===== src/rtl/serial_xmit_engine_if.sv =====
// Byte handshake between a producer and serial_xmit_engine.
// Latency: none (wires only).
// Backpressure: producer holds data/data_valid until a cycle with ready high.
// Signals: data[7:0] byte, data_valid producer strobe, ready consumer accept.
interface serial_xmit_engine_if;
  logic [7:0] data;
  logic       data_valid;
  logic       ready;

  modport master (output data, output data_valid, input ready);
  modport slave  (input data, input data_valid, output ready);
endinterface


===== src/rtl/serial_xmit_engine.sv =====
// UART-style transmitter: 10-bit frames (start 0, 8 data LSB first, stop 1) on tx.
// Latency: tx falls at the accepting edge (no FIFO) or one edge later (FIFO build).
// Backpressure: ready = IDLE without FIFO; ready = !full with the FIFO.
// Ports: Clk, Rst (sync, active-high), limit[15:0] cycles per bit (0 acts as 1),
//        xfer (data/data_valid/ready handshake), tx (registered, idle high), busy.
// Build option: define SERIAL_XMIT_FIFO_EN for a 4-entry input FIFO with
//               back-to-back frame chaining.
module serial_xmit_engine (
  input  logic                   Clk,
  input  logic                   Rst,
  input  logic [15:0]            limit,
  serial_xmit_engine_if.slave    xfer,
  output logic                   tx,
  output logic                   busy
);

  typedef enum logic [1:0] {IDLE, START, DATA, STOP} state_t;

  state_t      state, state_nxt;
  logic [15:0] cnt, cnt_nxt;
  logic [15:0] lim, lim_nxt;
  logic [2:0]  idx, idx_nxt;
  logic [7:0]  shreg, shreg_nxt;
  logic        tx_nxt;
  logic        load;          // take a byte from the source and begin a frame
  logic        src_vld;
  logic [7:0]  src_dat;
  logic        cnt_hit;
  logic [15:0] lim_new;

  assign cnt_hit = (cnt == lim);
  assign lim_new = (limit == 16'd0) ? 16'd1 : limit;

`ifdef SERIAL_XMIT_FIFO_EN
  localparam bit CHAIN_EN = 1'b1;

  logic [7:0] fifo_mem [4];
  logic [1:0] wr_ptr, rd_ptr;
  logic [2:0] fifo_cnt;
  logic       push;

  assign xfer.ready = (fifo_cnt != 3'd4);
  assign push       = xfer.data_valid && xfer.ready;
  assign src_vld    = (fifo_cnt != 3'd0);
  assign src_dat    = fifo_mem[rd_ptr];
  assign busy       = (state != IDLE) || src_vld;

  always_ff @(posedge Clk) begin
    if (Rst) begin
      wr_ptr   <= 2'd0;
      rd_ptr   <= 2'd0;
      fifo_cnt <= 3'd0;
    end else begin
      if (push) begin
        fifo_mem[wr_ptr] <= xfer.data;
        wr_ptr           <= wr_ptr + 2'd1;
      end
      if (load) rd_ptr <= rd_ptr + 2'd1;
      // simultaneous push and pop leaves occupancy unchanged
      case ({push, load})
        2'b10:   fifo_cnt <= fifo_cnt + 3'd1;
        2'b01:   fifo_cnt <= fifo_cnt - 3'd1;
        default: fifo_cnt <= fifo_cnt;
      endcase
    end
  end
`else
  localparam bit CHAIN_EN = 1'b0;

  // Without the FIFO the handshake feeds the shifter directly; a transfer
  // is exactly a load in IDLE.
  assign xfer.ready = (state == IDLE);
  assign src_vld    = xfer.data_valid;
  assign src_dat    = xfer.data;
  assign busy       = (state != IDLE);
`endif

  always_comb begin
    state_nxt = state;
    cnt_nxt   = cnt;
    idx_nxt   = idx;
    lim_nxt   = lim;
    shreg_nxt = shreg;
    tx_nxt    = tx;
    load      = 1'b0;

    case (state)
      IDLE: begin
        tx_nxt = 1'b1;
        if (src_vld) load = 1'b1;
      end
      START: begin
        if (cnt_hit) begin
          cnt_nxt   = 16'd1;
          state_nxt = DATA;
          idx_nxt   = 3'd0;
          tx_nxt    = shreg[0];
        end else begin
          cnt_nxt = cnt + 16'd1;
        end
      end
      DATA: begin
        if (cnt_hit) begin
          cnt_nxt = 16'd1;
          if (idx == 3'd7) begin
            state_nxt = STOP;
            tx_nxt    = 1'b1;
          end else begin
            idx_nxt = idx + 3'd1;
            tx_nxt  = shreg[idx + 3'd1];
          end
        end else begin
          cnt_nxt = cnt + 16'd1;
        end
      end
      STOP: begin
        if (cnt_hit) begin
          cnt_nxt = 16'd1;
          // chaining straight into START gives gap-free frames from the FIFO
          if (CHAIN_EN && src_vld) load = 1'b1;
          else                     state_nxt = IDLE;
        end else begin
          cnt_nxt = cnt + 16'd1;
        end
      end
      default: state_nxt = IDLE;
    endcase

    // limit is captured only here, so mid-frame changes wait for the next frame
    if (load) begin
      state_nxt = START;
      shreg_nxt = src_dat;
      lim_nxt   = lim_new;
      cnt_nxt   = 16'd1;
      idx_nxt   = 3'd0;
      tx_nxt    = 1'b0;
    end
  end

  always_ff @(posedge Clk) begin
    if (Rst) begin
      state <= IDLE;
      cnt   <= 16'd1;
      idx   <= 3'd0;
      lim   <= 16'd1;
      shreg <= 8'd0;
      tx    <= 1'b1;
    end else begin
      state <= state_nxt;
      cnt   <= cnt_nxt;
      idx   <= idx_nxt;
      lim   <= lim_nxt;
      shreg <= shreg_nxt;
      tx    <= tx_nxt;
    end
  end

endmodule


===== src/flat_wrapper.sv =====
// flat-port wrapper written by rule: the top's interface ports become plain ports
module serial_xmit_engine_flat 
  (Clk, Rst, limit, tx, busy, xfer_data, xfer_data_valid, xfer_ready);
  serial_xmit_engine_if xfer_i ();
  input  logic Clk;
  input  logic Rst;
  input  logic [15:0] limit;
  output logic tx;
  output logic busy;
  input wire logic [$bits(xfer_i.data)-1:0] xfer_data;
  input wire logic [$bits(xfer_i.data_valid)-1:0] xfer_data_valid;
  output wire logic [$bits(xfer_i.ready)-1:0] xfer_ready;
  assign xfer_i.data = xfer_data;
  assign xfer_i.data_valid = xfer_data_valid;
  assign xfer_ready = xfer_i.ready;
  serial_xmit_engine u_core (.Clk(Clk), .Rst(Rst), .limit(limit), .xfer(xfer_i), .tx(tx), .busy(busy));
endmodule

===== config.mk =====
export PLATFORM = asap7
export DESIGN_NAME = serial_xmit_engine_flat
export DESIGN_NICKNAME = d
export VERILOG_FILES = /design/src/rtl/serial_xmit_engine_if.sv /design/src/rtl/serial_xmit_engine.sv /design/src/flat_wrapper.sv
export SDC_FILE = /design/constraint.sdc
export NUM_CORES = 1
export LEC_CHECK = 0
export BUFFER_PORTS_ARGS = -buffer_cell BUFx2_ASAP7_75t_R
export CAP_MARGIN = 20
export CORE_MARGIN = 1
export CORE_UTILIZATION = 30
export CORNER = BC
export CTS_CLUSTER_SIZE = 16
export DETAILED_ROUTE_END_ITERATION = 10
export PLACE_DENSITY_LB_ADDON = 0.12
export SETUP_SLACK_MARGIN = 15.0
export SKIP_CTS_REPAIR_TIMING = 1
export SYNTH_ARGS = -nofsm -noshare
export SYNTH_HDL_FRONTEND = slang
export SYNTH_SLANG_ARGS = --single-unit

===== constraint.sdc =====
# times in ps, capacitances in fF
create_clock -name Clk -period 345 [get_ports Clk]
set_clock_uncertainty 20 [all_clocks]
set_input_delay 69 -clock Clk [delete_from_list [all_inputs] [get_ports Clk]]
set_output_delay 69 -clock Clk [all_outputs]
set_load 3 [all_outputs]

### Yosys cells after proc, flatten, opt, wreduce, memory -nomap -nowiden

Cells that the tools add are included.

* $add $sub $neg: 2
* magnitude comparators: 1
* eq/ne operators: 14
* mux-type cells: 21
* reduce and logical (&&, ||, !) cells: 13

Operators with widths (count)
* $mux 16: 2
* $add 16x1->16 const B: 1
* $eq 16x16->1: 1
* $logic_not 16->1: 1
* $ne 3x1->1 const B: 4
* $reduce_and 5->1: 2
* $mux 3: 3
* $mux 1: 8
* $mux 2: 4
* $ne 2x1->1 const B: 4
* $reduce_bool 4->1: 2
* $pmux 2 s3: 1
* $pmux 3 s2: 1
* $eq 2x2->1 const B: 2
* $lt 3x4->1 const B: 1
* $reduce_and 4->1: 1
* $reduce_bool 2->1: 2
* $add 3x1->3 const B: 1
* $bmux 1 s3: 1
* $eq 3x3->1 const B: 1
* $pmux 1 s3: 1
* $reduce_and 3->1: 1
* $reduce_bool 3->1: 1
* $reduce_or 3->1: 1
* 4 further kinds: 4

* bits in registers: 46
* input port bits: 27
* word-level logic and storage cells: 58

### Depth between registers and ports, before layout

Gate-level depths: netlist of run 1.

* word-level depth: 7
* depth in mapped cells: 8
* depth with buffers taken out: 6

### Least setup slack after synthesis of run 1

OpenSTA, ideal clock, no wires.

* path type: register to register
* from: register u_core.cnt[3]
* to: register u_core.cnt[15]
* arrival time: 222.6 ps
* slack: 87.5 ps
* cell stages (with the launch flop): 7
* path buffers: 0
* period minus slack after synthesis: 257.5 ps
* cell sequence: DFFHQNx1 OR4x1 OR4x2 OR3x2 OR4x1 XOR2x2 AND2x4

* longest elaborated chain between the ends: 2
* elaborated cells between the ends (all ways): 3
* those cells by class: add/sub: 1; eq/ne: 1; mux: 1

RTL lines
* start: declaration: line serial_xmit_engine.sv:20 `logic [15:0] cnt, cnt_nxt;`
* start signal: assignment: line serial_xmit_engine.sv:150 `cnt <= cnt_nxt;`
* $add 16x1->16 / $eq 16x16->1 (equally long branches)
* $mux 16 (*): line serial_xmit_engine.sv:93, serial_xmit_engine.sv:103, serial_xmit_engine.sv:117

Mark *: on every way between the ends. The rest lies on a longest branch, timed or not.
A chain may end at the register's enable or synchronous reset.

### Final worst setup path of run 1

* from: register u_core.state[1]
* to: register u_core.cnt[15]

* longest elaborated chain between the ends: 3
* elaborated cells between the ends (all ways): 7
* those cells by class: eq/ne: 3; mux: 1; reduce/logical: 3

RTL lines
* start: declaration: line serial_xmit_engine.sv:19 `state_t state, state_nxt;`
* start signal: assignment: line serial_xmit_engine.sv:149 `state <= state_nxt;`
* $logic_not 2->1: line serial_xmit_engine.sv:87 `case (state)`
* $mux 1: line serial_xmit_engine.sv:87
* $reduce_or 2->1 (no source line)

Several ways; a longest one is shown, not always the timed one.

==> qor.csv, run 1 <==
stage,metric,value,unit
critical_path,crit-path max FO,9,
synthesis,Syn Area/Cell,0.141,sq um
clocking,clock tree buffer depth,2,
layout,Final Core Density,34.9,%
clocking,clk slew on worst S/H paths,32,ps
timing,relative slew slack,64.3,%
synthesis,share of the synthesized area in the top cell type,40.4,%
global_routing,global-route wire length before repair,1000,microns
pwr,"Power, Total",413,uW
synthesis,most frequent cell after synthesis,DFFHQNx1,
critical_path,"slowest stage cell, crit path",DFFHQNx1,
placed_design,DP Worst Slack,72.6,ps
synthesis,Synth area leaders,"DFFHQNx1 40%, NAND2x1 11%, OA211x2 9.5%",
synthesis,"Seq/Total Area, Yosys",40.4,%
critical_path,crit-path max cell delay,64,ps
detailed_routing,drt via density,6.22,
detailed_routing,DR DRC count,0,
layout,number of fillers in the final layout,536,
synthesis,cell accounting for the most synthesized area,DFFHQNx1,
global_routing,total gr overflow,0,
clocking,Root Driver,BUFx2,
synthesis,"top cells by count, synth","46 x DFFHQNx1, 40 x NAND2x1, 27 x OA211x2",
timing,"Slew Viols, Final",0,
floorplanning,# rows,38,
timing,Final Hold Fails,0,
detailed_routing,Post-DRT Antenna Nets,0,
clocking,H-tree levels,2,
global_routing,GRT Resource Usage Total,5.16,%
global_routing,number of global-route vias before repair,2020,
critical_path,critical path's top delay family,simple AND/OR/NAND/NOR gates,
critical_path,"Cell Chain, Critical Path",AO21x2 -> OR4x2 -> OR3x2 -> OR4x1 -> XOR2x2 -> AND2x4,
floorplanning,CORE AREA,107,sq um
floorplanning,Chip Width,12.5,microns
global_routing,routing usage on M2,13.3,%
min_path,Worst Hold Class,in2reg,
synthesis,"Distinct cells, synth",34,
floorplanning,Die Area,157,sq um
timing,Setup Viol. Count Final,0,
critical_path,"Data required, critical path",359,ps
timing,final worst-path cycle share,79.1,%
critical_path,crit path DAT,287,ps
outcome,status,"finished, final reports clean",
clocking,TritonCTS clock tree,built,
placed_design,Buffers on Ports,29,
placed_design,GP Congestion,0.534,
synthesis,Syn Inst Count,236,
clocking,CTS sink count,46,
layout,share of cells above drive strength 1,42.4,%
critical_path,WP buf/inv,0,
synthesis,top_reg_cell synth,DFFHQNx1,
global_routing,M4 GRT Util,1.93,%
placed_design,Post-Place Cells,332,
timing,setup TNS,0,ps
global_routing,GR Util M3,8.58,%
critical_path,Critical Path End Type,flip-flop,
pwr,power per cell area,11000,mW/mm^2
global_routing,GRT Max-Usage Layer,M2,
critical_path,Crit Path Category,reg2reg,
floorplanning,I/O pins,30,
synthesis,Yosys reg bits,46,
layout,Final Non-Filler Cells,340,
job,max-cap viol count,0,
synthesis,YS warnings,1,
layout,antenna diode count,0,
detailed_routing,DRT iter0 DRCs,52,
detailed_routing,sum of routed wire length over all layers,620,microns
placed_design,Post-DP HPWL,459,microns
floorplanning,initial core utilization,30.9,%
layout,"Area growth, synth to finish",13.0,%
detailed_routing,DR WL/cell,1.82,microns
clocking,insertion delay to the later sink of the worst-skew pair,42,ps
synthesis,Synth Cell Area,33.2,sq um
timing,fin crit period,273,ps
layout,Final nets,290,
floorplanning,die height,12.5,microns
detailed_routing,Vias,2116,
detailed_routing,DR pass1 iterations,3,
global_routing,largest net degree at the start of global routing,26,
clocking,clock buffer count from CTS,5,
timing,Max Clock Freq,3660,MHz
timing,RSZ-0062 raised after global routing,no,
synthesis,"FFs w/ async S/R, synth",0,%
critical_path,Worst setup SP type,flip-flop,
timing,Setup WS post-layout,72.0,ps
timing,Slew @ Worst Pin,114,ps
pwr,peak supply drop,0.00231,V
pwr,Leak,23.0,nW
synthesis,Synthesized Nets,263,
## layer usage
layer / up-vias / routed length, microns
M1: 887 / -
M2: 1141 / 305
M3: 74 / 254
M4: 14 / 44
M5: 0 / 16
M6: 0 / 0
M7: - / 0
## worst reg2reg max path, stage delays in order, from the launching register on
cell      delay (ps)
DFFHQNx1          64
AO21x2            34
OR4x2             42
OR3x2             34
OR4x1             32
XOR2x2            27
AND2x4            13
## registers in the layout, summed over array words and instances (netlist names)
signal	cells
u_core.cnt	16
u_core.lim	16
u_core.idx	3
u_core.tx	1
u_core.shreg	8
u_core.state	2
## report_power, final
group	leakage, nW	switching, mW	total [mW]	internal, mW
sequential	7.39	0.0104	0.225	0.214
clock	0.576	0.0665	0.117	0.0501
combinational	15.0	0.0328	0.0723	0.0395
total	23.0	0.110	0.413	0.304
## final timing paths
| kind | start | endpoint | slack [ps] | cells after the start |
|---|---|---|---|---|
| hold / removal | xfer_data[3] | u_core.shreg[3]$_SDFFE_PP0P_ | 24 | 2 |
| setup / recovery | u_core.state[1]$_SDFFE_PP0P_ | u_core.cnt[15]$_SDFFE_PP0P_ | 72 | 6 |
| hold reg to reg | u_core.lim[0]$_SDFFE_PP1P_ | u_core.lim[0]$_SDFFE_PP1P_ | 29 | 2 |
| setup reg to reg | u_core.state[1]$_SDFFE_PP0P_ | u_core.cnt[15]$_SDFFE_PP0P_ | 72 | 6 |
## cell type report
type | count | area [sq um] | area share (%)
repair buffers | 31 | 2.29 | 6.10
multi-input cells | 169 | 18.4 | 49.0
flip-flops and latches | 46 | 13.4 | 35.8
clock buffers | 8 | 0.787 | 2.10
well taps | 76 | 2.22 | 5.91
inverters | 10 | 0.437 | 1.17
## logic make-up (layout without fill, tap and decap cells)
| logic type | count (synthesis) | count (layout) | share of synthesized area (%) |
|---|---|---|---|
| buffers and inverters | 21 | 49 | 4.30 |
| AOI/OAI and AO/OA | 52 | 52 | 18.6 |
| xor gates and xnor gates | 20 | 20 | 9.66 |
| and+or+nand+nor | 97 | 97 | 27.1 |
| DFF | 46 | 46 | 40.4 |
## stage by stage
step | area (sq um) | hold slack (ps)
CTS | 37.5 | 23.1
floorplan | 33.2 | 26.8
finish | 37.5 | 24.0
detailed placement | 36.7 | 28.4
global route | 37.5 | 19.9
global placement | 36.7 | 28.5
## layout by cell type (no fill, tap or decap), drive strengths merged, types with 2 or more instances in the layout
cell type and count:
BUF 39, AO22 2, AND4 2, AND2 8, XNOR2 18, AND5 4, OA21 5, OAI21 3
NOR2 6, AO21 8, OR2 5, AOI211 2, OR5 2, DFFHQN 46, XOR2 2, INV 10
AND3 17, NAND2 40, OR4 6, OR3 7, OA211 27
Note: power is estimated with default switching activity, not from simulation.
==> inputs of run 2 (changes only) <==
- clock period: 345 -> 266 ps (I/O delays scaled with it)
==> qor.csv, run 2 (synthesized netlist as in run 1, its figures left out) <==
stage,metric,value,unit,change
critical_path,crit path DAT,263,ps,-24 ps
placed_design,Post-Place Cells,339,,+2.1%
timing,Final Hold Fails,0,,unchanged
floorplanning,Chip Width,12.5,microns,unchanged
clocking,Root Driver,BUFx2,,
clocking,H-tree levels,2,,unchanged
detailed_routing,DR WL/cell,1.81,microns,-0.98%
floorplanning,# rows,38,,unchanged
floorplanning,initial core utilization,30.9,%,unchanged
critical_path,crit-path max FO,5,,-4
clocking,TritonCTS clock tree,built,,
layout,largest registers,"u_core.cnt: 16 flops, u_core.lim: 16 flops, u_core.shreg: 8 flops",,
global_routing,global-route wire length before repair,1000,microns,+0.30%
timing,RSZ-0062 raised after global routing,no,,
pwr,peak supply drop,0.00426,V,+84%
global_routing,largest net degree at the start of global routing,48,,+85%
clocking,insertion delay to the later sink of the worst-skew pair,42,ps,about the same
global_routing,total gr overflow,0,,unchanged
global_routing,number of global-route vias before repair,2087,,+3.3%
floorplanning,CORE AREA,107,sq um,unchanged
critical_path,r2r setup slk,17,ps,-55 ps
detailed_routing,DRT iter0 DRCs,48,,-7.7%
detailed_routing,drt via density,6.29,,+1.1%
outcome,status,"finished, final reports clean",,
timing,Slew @ Worst Pin,116,ps,+2.26 ps
timing,setup TNS,0,ps,unchanged
timing,relative slew slack,63.6,%,-0.71 points
layout,share of cells above drive strength 1,44.5,%,+2.1 points
critical_path,Crit Path Category,reg2reg,,
min_path,Worst Hold Class,in2reg,,
clocking,CTS sink count,46,,unchanged
timing,WHS,8.74,ps,-15.2 ps
clocking,clock buffer count from CTS,5,,unchanged
global_routing,GRT Resource Usage Total,5.20,%,+0.044 points
critical_path,"Data required, critical path",281,ps,-79 ps
floorplanning,I/O pins,30,,unchanged
critical_path,Worst setup SP type,flip-flop,,
layout,most frequent cells in the layout,"46 x DFFHQNx1, 40 x NAND2x1, 34 x BUFx2",,
pwr,power per cell area,15200,mW/mm^2,+38%
clocking,clk slew on worst S/H paths,33,ps,about the same
layout,"Area growth, synth to finish",16.9,%,
layout,antenna diode count,0,,unchanged
placed_design,Post-DP HPWL,461,microns,+0.52%
clocking,clock tree buffer depth,2,,unchanged
detailed_routing,DR DRC count,0,,unchanged
layout,number of fillers in the final layout,525,,-2.1%
timing,Setup Viol. Count Final,0,,unchanged
timing,final worst-path cycle share,93.4,%,+14 points
timing,"Slew Viols, Final",0,,unchanged
timing,fin crit period,249,ps,-24.4 ps
floorplanning,Die Area,157,sq um,unchanged
layout,"most common cell after layout, fill and taps aside",DFFHQNx1,,
timing,Max Clock Freq,4020,MHz,+9.8%
detailed_routing,sum of routed wire length over all layers,632,microns,+1.9%
job,max-cap viol count,0,,unchanged
layout,Final nets,300,,+3.4%
detailed_routing,Post-DRT Antenna Nets,0,,unchanged
floorplanning,die height,12.5,microns,unchanged
placed_design,Buffers on Ports,29,,unchanged
critical_path,Critical Path End Type,flip-flop,,
detailed_routing,DR pass1 iterations,3,,unchanged
layout,Final Non-Filler Cells,350,,+2.9%
detailed_routing,Vias,2202,,+4.1%
pwr,Leak,24.9,nW,+8.2%
placed_design,GP Congestion,0.523,,-2.1%
[run 2: cell types whose count changed in the layout (fill, tap and decap cells not counted)]
cell,previous run,this run
BUFx6f,0,1
BUFx3,2,11
BUFx24,0,1
BUFx2,35,34
[run 2: where the power goes]
part           total [mW]  switching, mW  internal, mW
Clock               0.200         0.0900         0.110
Sequential          0.290         0.0119         0.278
Combinational      0.0987         0.0452        0.0535
[run 2: per-layer routing]
| layer | wire [microns] | track usage (%) |
|---|---|---|
| M7 | 0 | 0 |
| M6 | 0 | 0 |
| M5 | 15 | 1.53 |
| M4 | 40 | 1.88 |
| M3 | 265 | 8.99 |
| M2 | 310 | 13.3 |
[run 2: through the flow]
stage	cell area, sq um	setup WS [ps]	utilization (%)	power, mW
final	38.8	17.4	36.1	0.589
after global routing	38.8	14.0	36.1	0.607
after CTS	38.5	10.8	35.9	0.593
after detailed placement	37.4	11.1	34.8	0.399
after global placement	37.4	14.7	34.8	0.399
after floorplan	33.2	13.4	-	0.378
[run 2: path summary, 6_finish.rpt]
kind / startpoint / end / cells after the start
worst max-delay path: u_core.cnt[5]$_SDFFE_PP0P_ / u_core.cnt[15]$_SDFFE_PP0P_ / 6
worst min-delay path: xfer_data[4] / u_core.shreg[4]$_SDFFE_PP0P_ / 2
worst max register to register: u_core.cnt[5]$_SDFFE_PP0P_ / u_core.cnt[15]$_SDFFE_PP0P_ / 6
worst min register to register: u_core.cnt[11]$_SDFFE_PP0P_ / u_core.cnt[11]$_SDFFE_PP0P_ / 2
[run 2: area by class of cell]
| cell class | instances | area, sq um | area share (%) |
|---|---|---|---|
| Timing Repair Buffer | 41 | 3.22 | 8.30 |
| Clock buffer | 8 | 1.15 | 2.97 |
| Tap cell | 76 | 2.22 | 5.71 |
| Sequential cell | 46 | 13.4 | 34.6 |
| Multi-Input combinational cell | 169 | 18.4 | 47.3 |
| Inverter | 10 | 0.437 | 1.13 |
[run 2: critical path, stage by stage (launching register included)]
cell and delay [ps]:
DFFHQNx1 47, OR4x1 33, OR4x2 40, OR3x2 32, OR4x1 29, XOR2x2 26
AND2x4 13
==> inputs of run 3 (changes only) <==
==> constraint.sdc (replaced) <==
# times in ps, capacitances in fF
create_clock -name Clk -period 266 [get_ports Clk]
set_clock_uncertainty 20 [all_clocks]
set_input_delay 26.6 -clock Clk [delete_from_list [all_inputs] [get_ports Clk]]
set_output_delay 26.6 -clock Clk [all_outputs]
set_load 3 [all_outputs]
==> qor.csv, run 3 (synthesized netlist as in run 1, its figures left out) <==
stage,metric,value,unit,change
critical_path,Worst setup SP type,flip-flop,,
timing,setup TNS,0,ps,unchanged
critical_path,Crit Path Category,reg2reg,,
clocking,clk slew on worst S/H paths,31,ps,-2 ps
placed_design,Post-DP HPWL,460,microns,-0.22%
critical_path,"Data required, critical path",278,ps,-2 ps
critical_path,WP buf/inv,1,,+1
placed_design,DP Worst Slack,12.7,ps,+1.63 ps
critical_path,crit-path max cell delay,48,ps,+2 ps
clocking,H-tree levels,2,,unchanged
critical_path,crit-path max FO,5,,unchanged
clocking,insertion delay to the later sink of the worst-skew pair,41,ps,about the same
detailed_routing,Vias,2370,,+7.6%
critical_path,"slowest stage cell, crit path",DFFHQNx1,,
timing,Setup WS post-layout,20.5,ps,+3.08 ps
min_path,Worst Hold Class,in2reg,,
job,max-cap viol count,0,,unchanged
placed_design,GP Congestion,0.514,,-1.6%
detailed_routing,DR pass1 iterations,4,,+1
clocking,Root Driver,BUFx2,,
global_routing,GR Util M3,8.56,%,-0.44 points
layout,largest registers,"u_core.cnt: 16 flops, u_core.lim: 16 flops, u_core.shreg: 8 flops",,
placed_design,Buffers on Ports,29,,unchanged
timing,final worst-path cycle share,92.3,%,-1.2 points
outcome,status,"finished, final reports clean",,
global_routing,M4 GRT Util,1.80,%,-0.078 points
layout,share of cells above drive strength 1,53.1,%,+8.6 points
timing,RSZ-0062 raised after global routing,no,,
layout,most frequent cells in the layout,"84 x BUFx2, 46 x DFFHQNx1, 40 x NAND2x1",,
detailed_routing,DR WL/cell,1.58,microns,-13%
critical_path,Critical Path End Type,flip-flop,,
critical_path,crit path DAT,258,ps,-5 ps
clocking,TritonCTS clock tree,built,,
layout,"Area growth, synth to finish",27.0,%,
clocking,clock tree buffer depth,2,,unchanged
clocking,CTS sink count,46,,unchanged
floorplanning,Die Area,157,sq um,unchanged
floorplanning,CORE AREA,107,sq um,unchanged
pwr,Leak,26.7,nW,+7.5%
pwr,peak supply drop,0.00376,V,-12%
detailed_routing,Post-DRT Antenna Nets,0,,unchanged
critical_path,critical path's top delay family,simple AND/OR/NAND/NOR gates,,
timing,relative slew slack,64.1,%,+0.51 points
floorplanning,Chip Width,12.5,microns,unchanged
layout,Final nets,350,,+17%
detailed_routing,DR DRC count,0,,unchanged
detailed_routing,DRT iter0 DRCs,27,,-44%
timing,Final Hold Fails,0,,unchanged
detailed_routing,drt via density,5.93,,-5.8%
global_routing,routing usage on M2,13.2,%,-0.083 points
timing,Slew @ Worst Pin,115,ps,-1.62 ps
global_routing,GRT Resource Usage Total,5.07,%,-0.13 points
global_routing,global-route wire length before repair,986,microns,-1.7%
timing,fin crit period,245,ps,-3.08 ps
timing,Max Clock Freq,4070,MHz,+1.3%
global_routing,largest net degree at the start of global routing,48,,unchanged
floorplanning,# rows,38,,unchanged
layout,antenna diode count,0,,unchanged
pwr,power per cell area,13100,mW/mm^2,-13%
layout,"most common cell after layout, fill and taps aside",BUFx2,,
global_routing,GRT Max-Usage Layer,M2,,
global_routing,number of global-route vias before repair,2025,,-3.0%
critical_path,"Cell Chain, Critical Path",OR4x1 -> OR4x2 -> BUFx3 -> OR3x4 -> OR2x2 -> NAND2x1 -> OA211x2,,
global_routing,total gr overflow,0,,unchanged
clocking,clock buffer count from CTS,5,,unchanged
timing,"Slew Viols, Final",0,,unchanged
floorplanning,I/O pins,30,,unchanged
floorplanning,initial core utilization,30.9,%,unchanged
detailed_routing,sum of routed wire length over all layers,631,microns,-0.16%
floorplanning,die height,12.5,microns,unchanged
timing,Setup Viol. Count Final,0,,unchanged
run 3: cell count changes in the layout (fill, tap and decap cells not counted):
cell,delta
AND2x2,-1
BUFx2,+50
BUFx3,+1
AND2x4,+1
BUFx24,-1
run 3: routing by layer:
| layer | vias to the layer above | wire length, microns |
|---|---|---|
| M5 | 0 | 14 |
| M4 | 14 | 36 |
| M3 | 77 | 271 |
| M1 | 1007 | - |
| M2 | 1272 | 309 |
| M7 | - | 0 |
| M6 | 0 | 0 |
run 3: per-stage QoR:
stage | area [sq um] | utilization (%) | std cells | power, mW | hold WS [ps]
4_1_cts | 38.2 | 35.5 | 347 | 0.542 | -18.1
3_5_place_dp | 37.4 | 34.8 | 339 | 0.399 | 29.1
2_1_floorplan | 33.2 | - | 236 | 0.378 | 12.7
5_1_grt | 42.2 | 39.2 | 400 | 0.571 | 2.00
6_report | 42.2 | 39.2 | 400 | 0.554 | 2.71
3_3_place_gp | 37.4 | 34.8 | 339 | 0.399 | 28.8
run 3: cell type report:
| type | instances | area, sq um |
|---|---|---|
| clock buffer | 8 | 0.787 |
| timing repair buffer | 91 | 6.88 |
| tap | 76 | 2.22 |
| sequential | 46 | 13.4 |
| fill | 568 | 65.3 |
| multi-input combinational | 169 | 18.4 |
| inverter | 10 | 0.437 |
run 3: tightest hold or removal path: cells and delay by family:
family	cells	cell delay (ps)
and+or+nand+nor	1	7
buffers and inverters	3	28
AOI/OAI and AO/OA	1	16
run 3: final timing paths:
| kind | start | end | slack [ps] | depth (start not counted) |
|---|---|---|---|---|
| worst max-delay path | u_core.cnt[5]$_SDFFE_PP0P_ | u_core.cnt[10]$_SDFFE_PP0P_ | 21 | 7 |
| worst min-delay path | limit[0] | u_core.lim[0]$_SDFFE_PP1P_ | 3 | 5 |
| worst max register to register | u_core.cnt[5]$_SDFFE_PP0P_ | u_core.cnt[10]$_SDFFE_PP0P_ | 21 | 7 |
| worst min register to register | u_core.lim[0]$_SDFFE_PP1P_ | u_core.lim[0]$_SDFFE_PP1P_ | 30 | 2 |
run 3: report_power, final:
part | leakage, nW | switching, mW | internal [mW]
logic | 18.8 | 0.0491 | 0.0660
registers | 7.39 | 0.0118 | 0.278
clock network | 0.576 | 0.0848 | 0.0650
total | 26.7 | 0.146 | 0.409
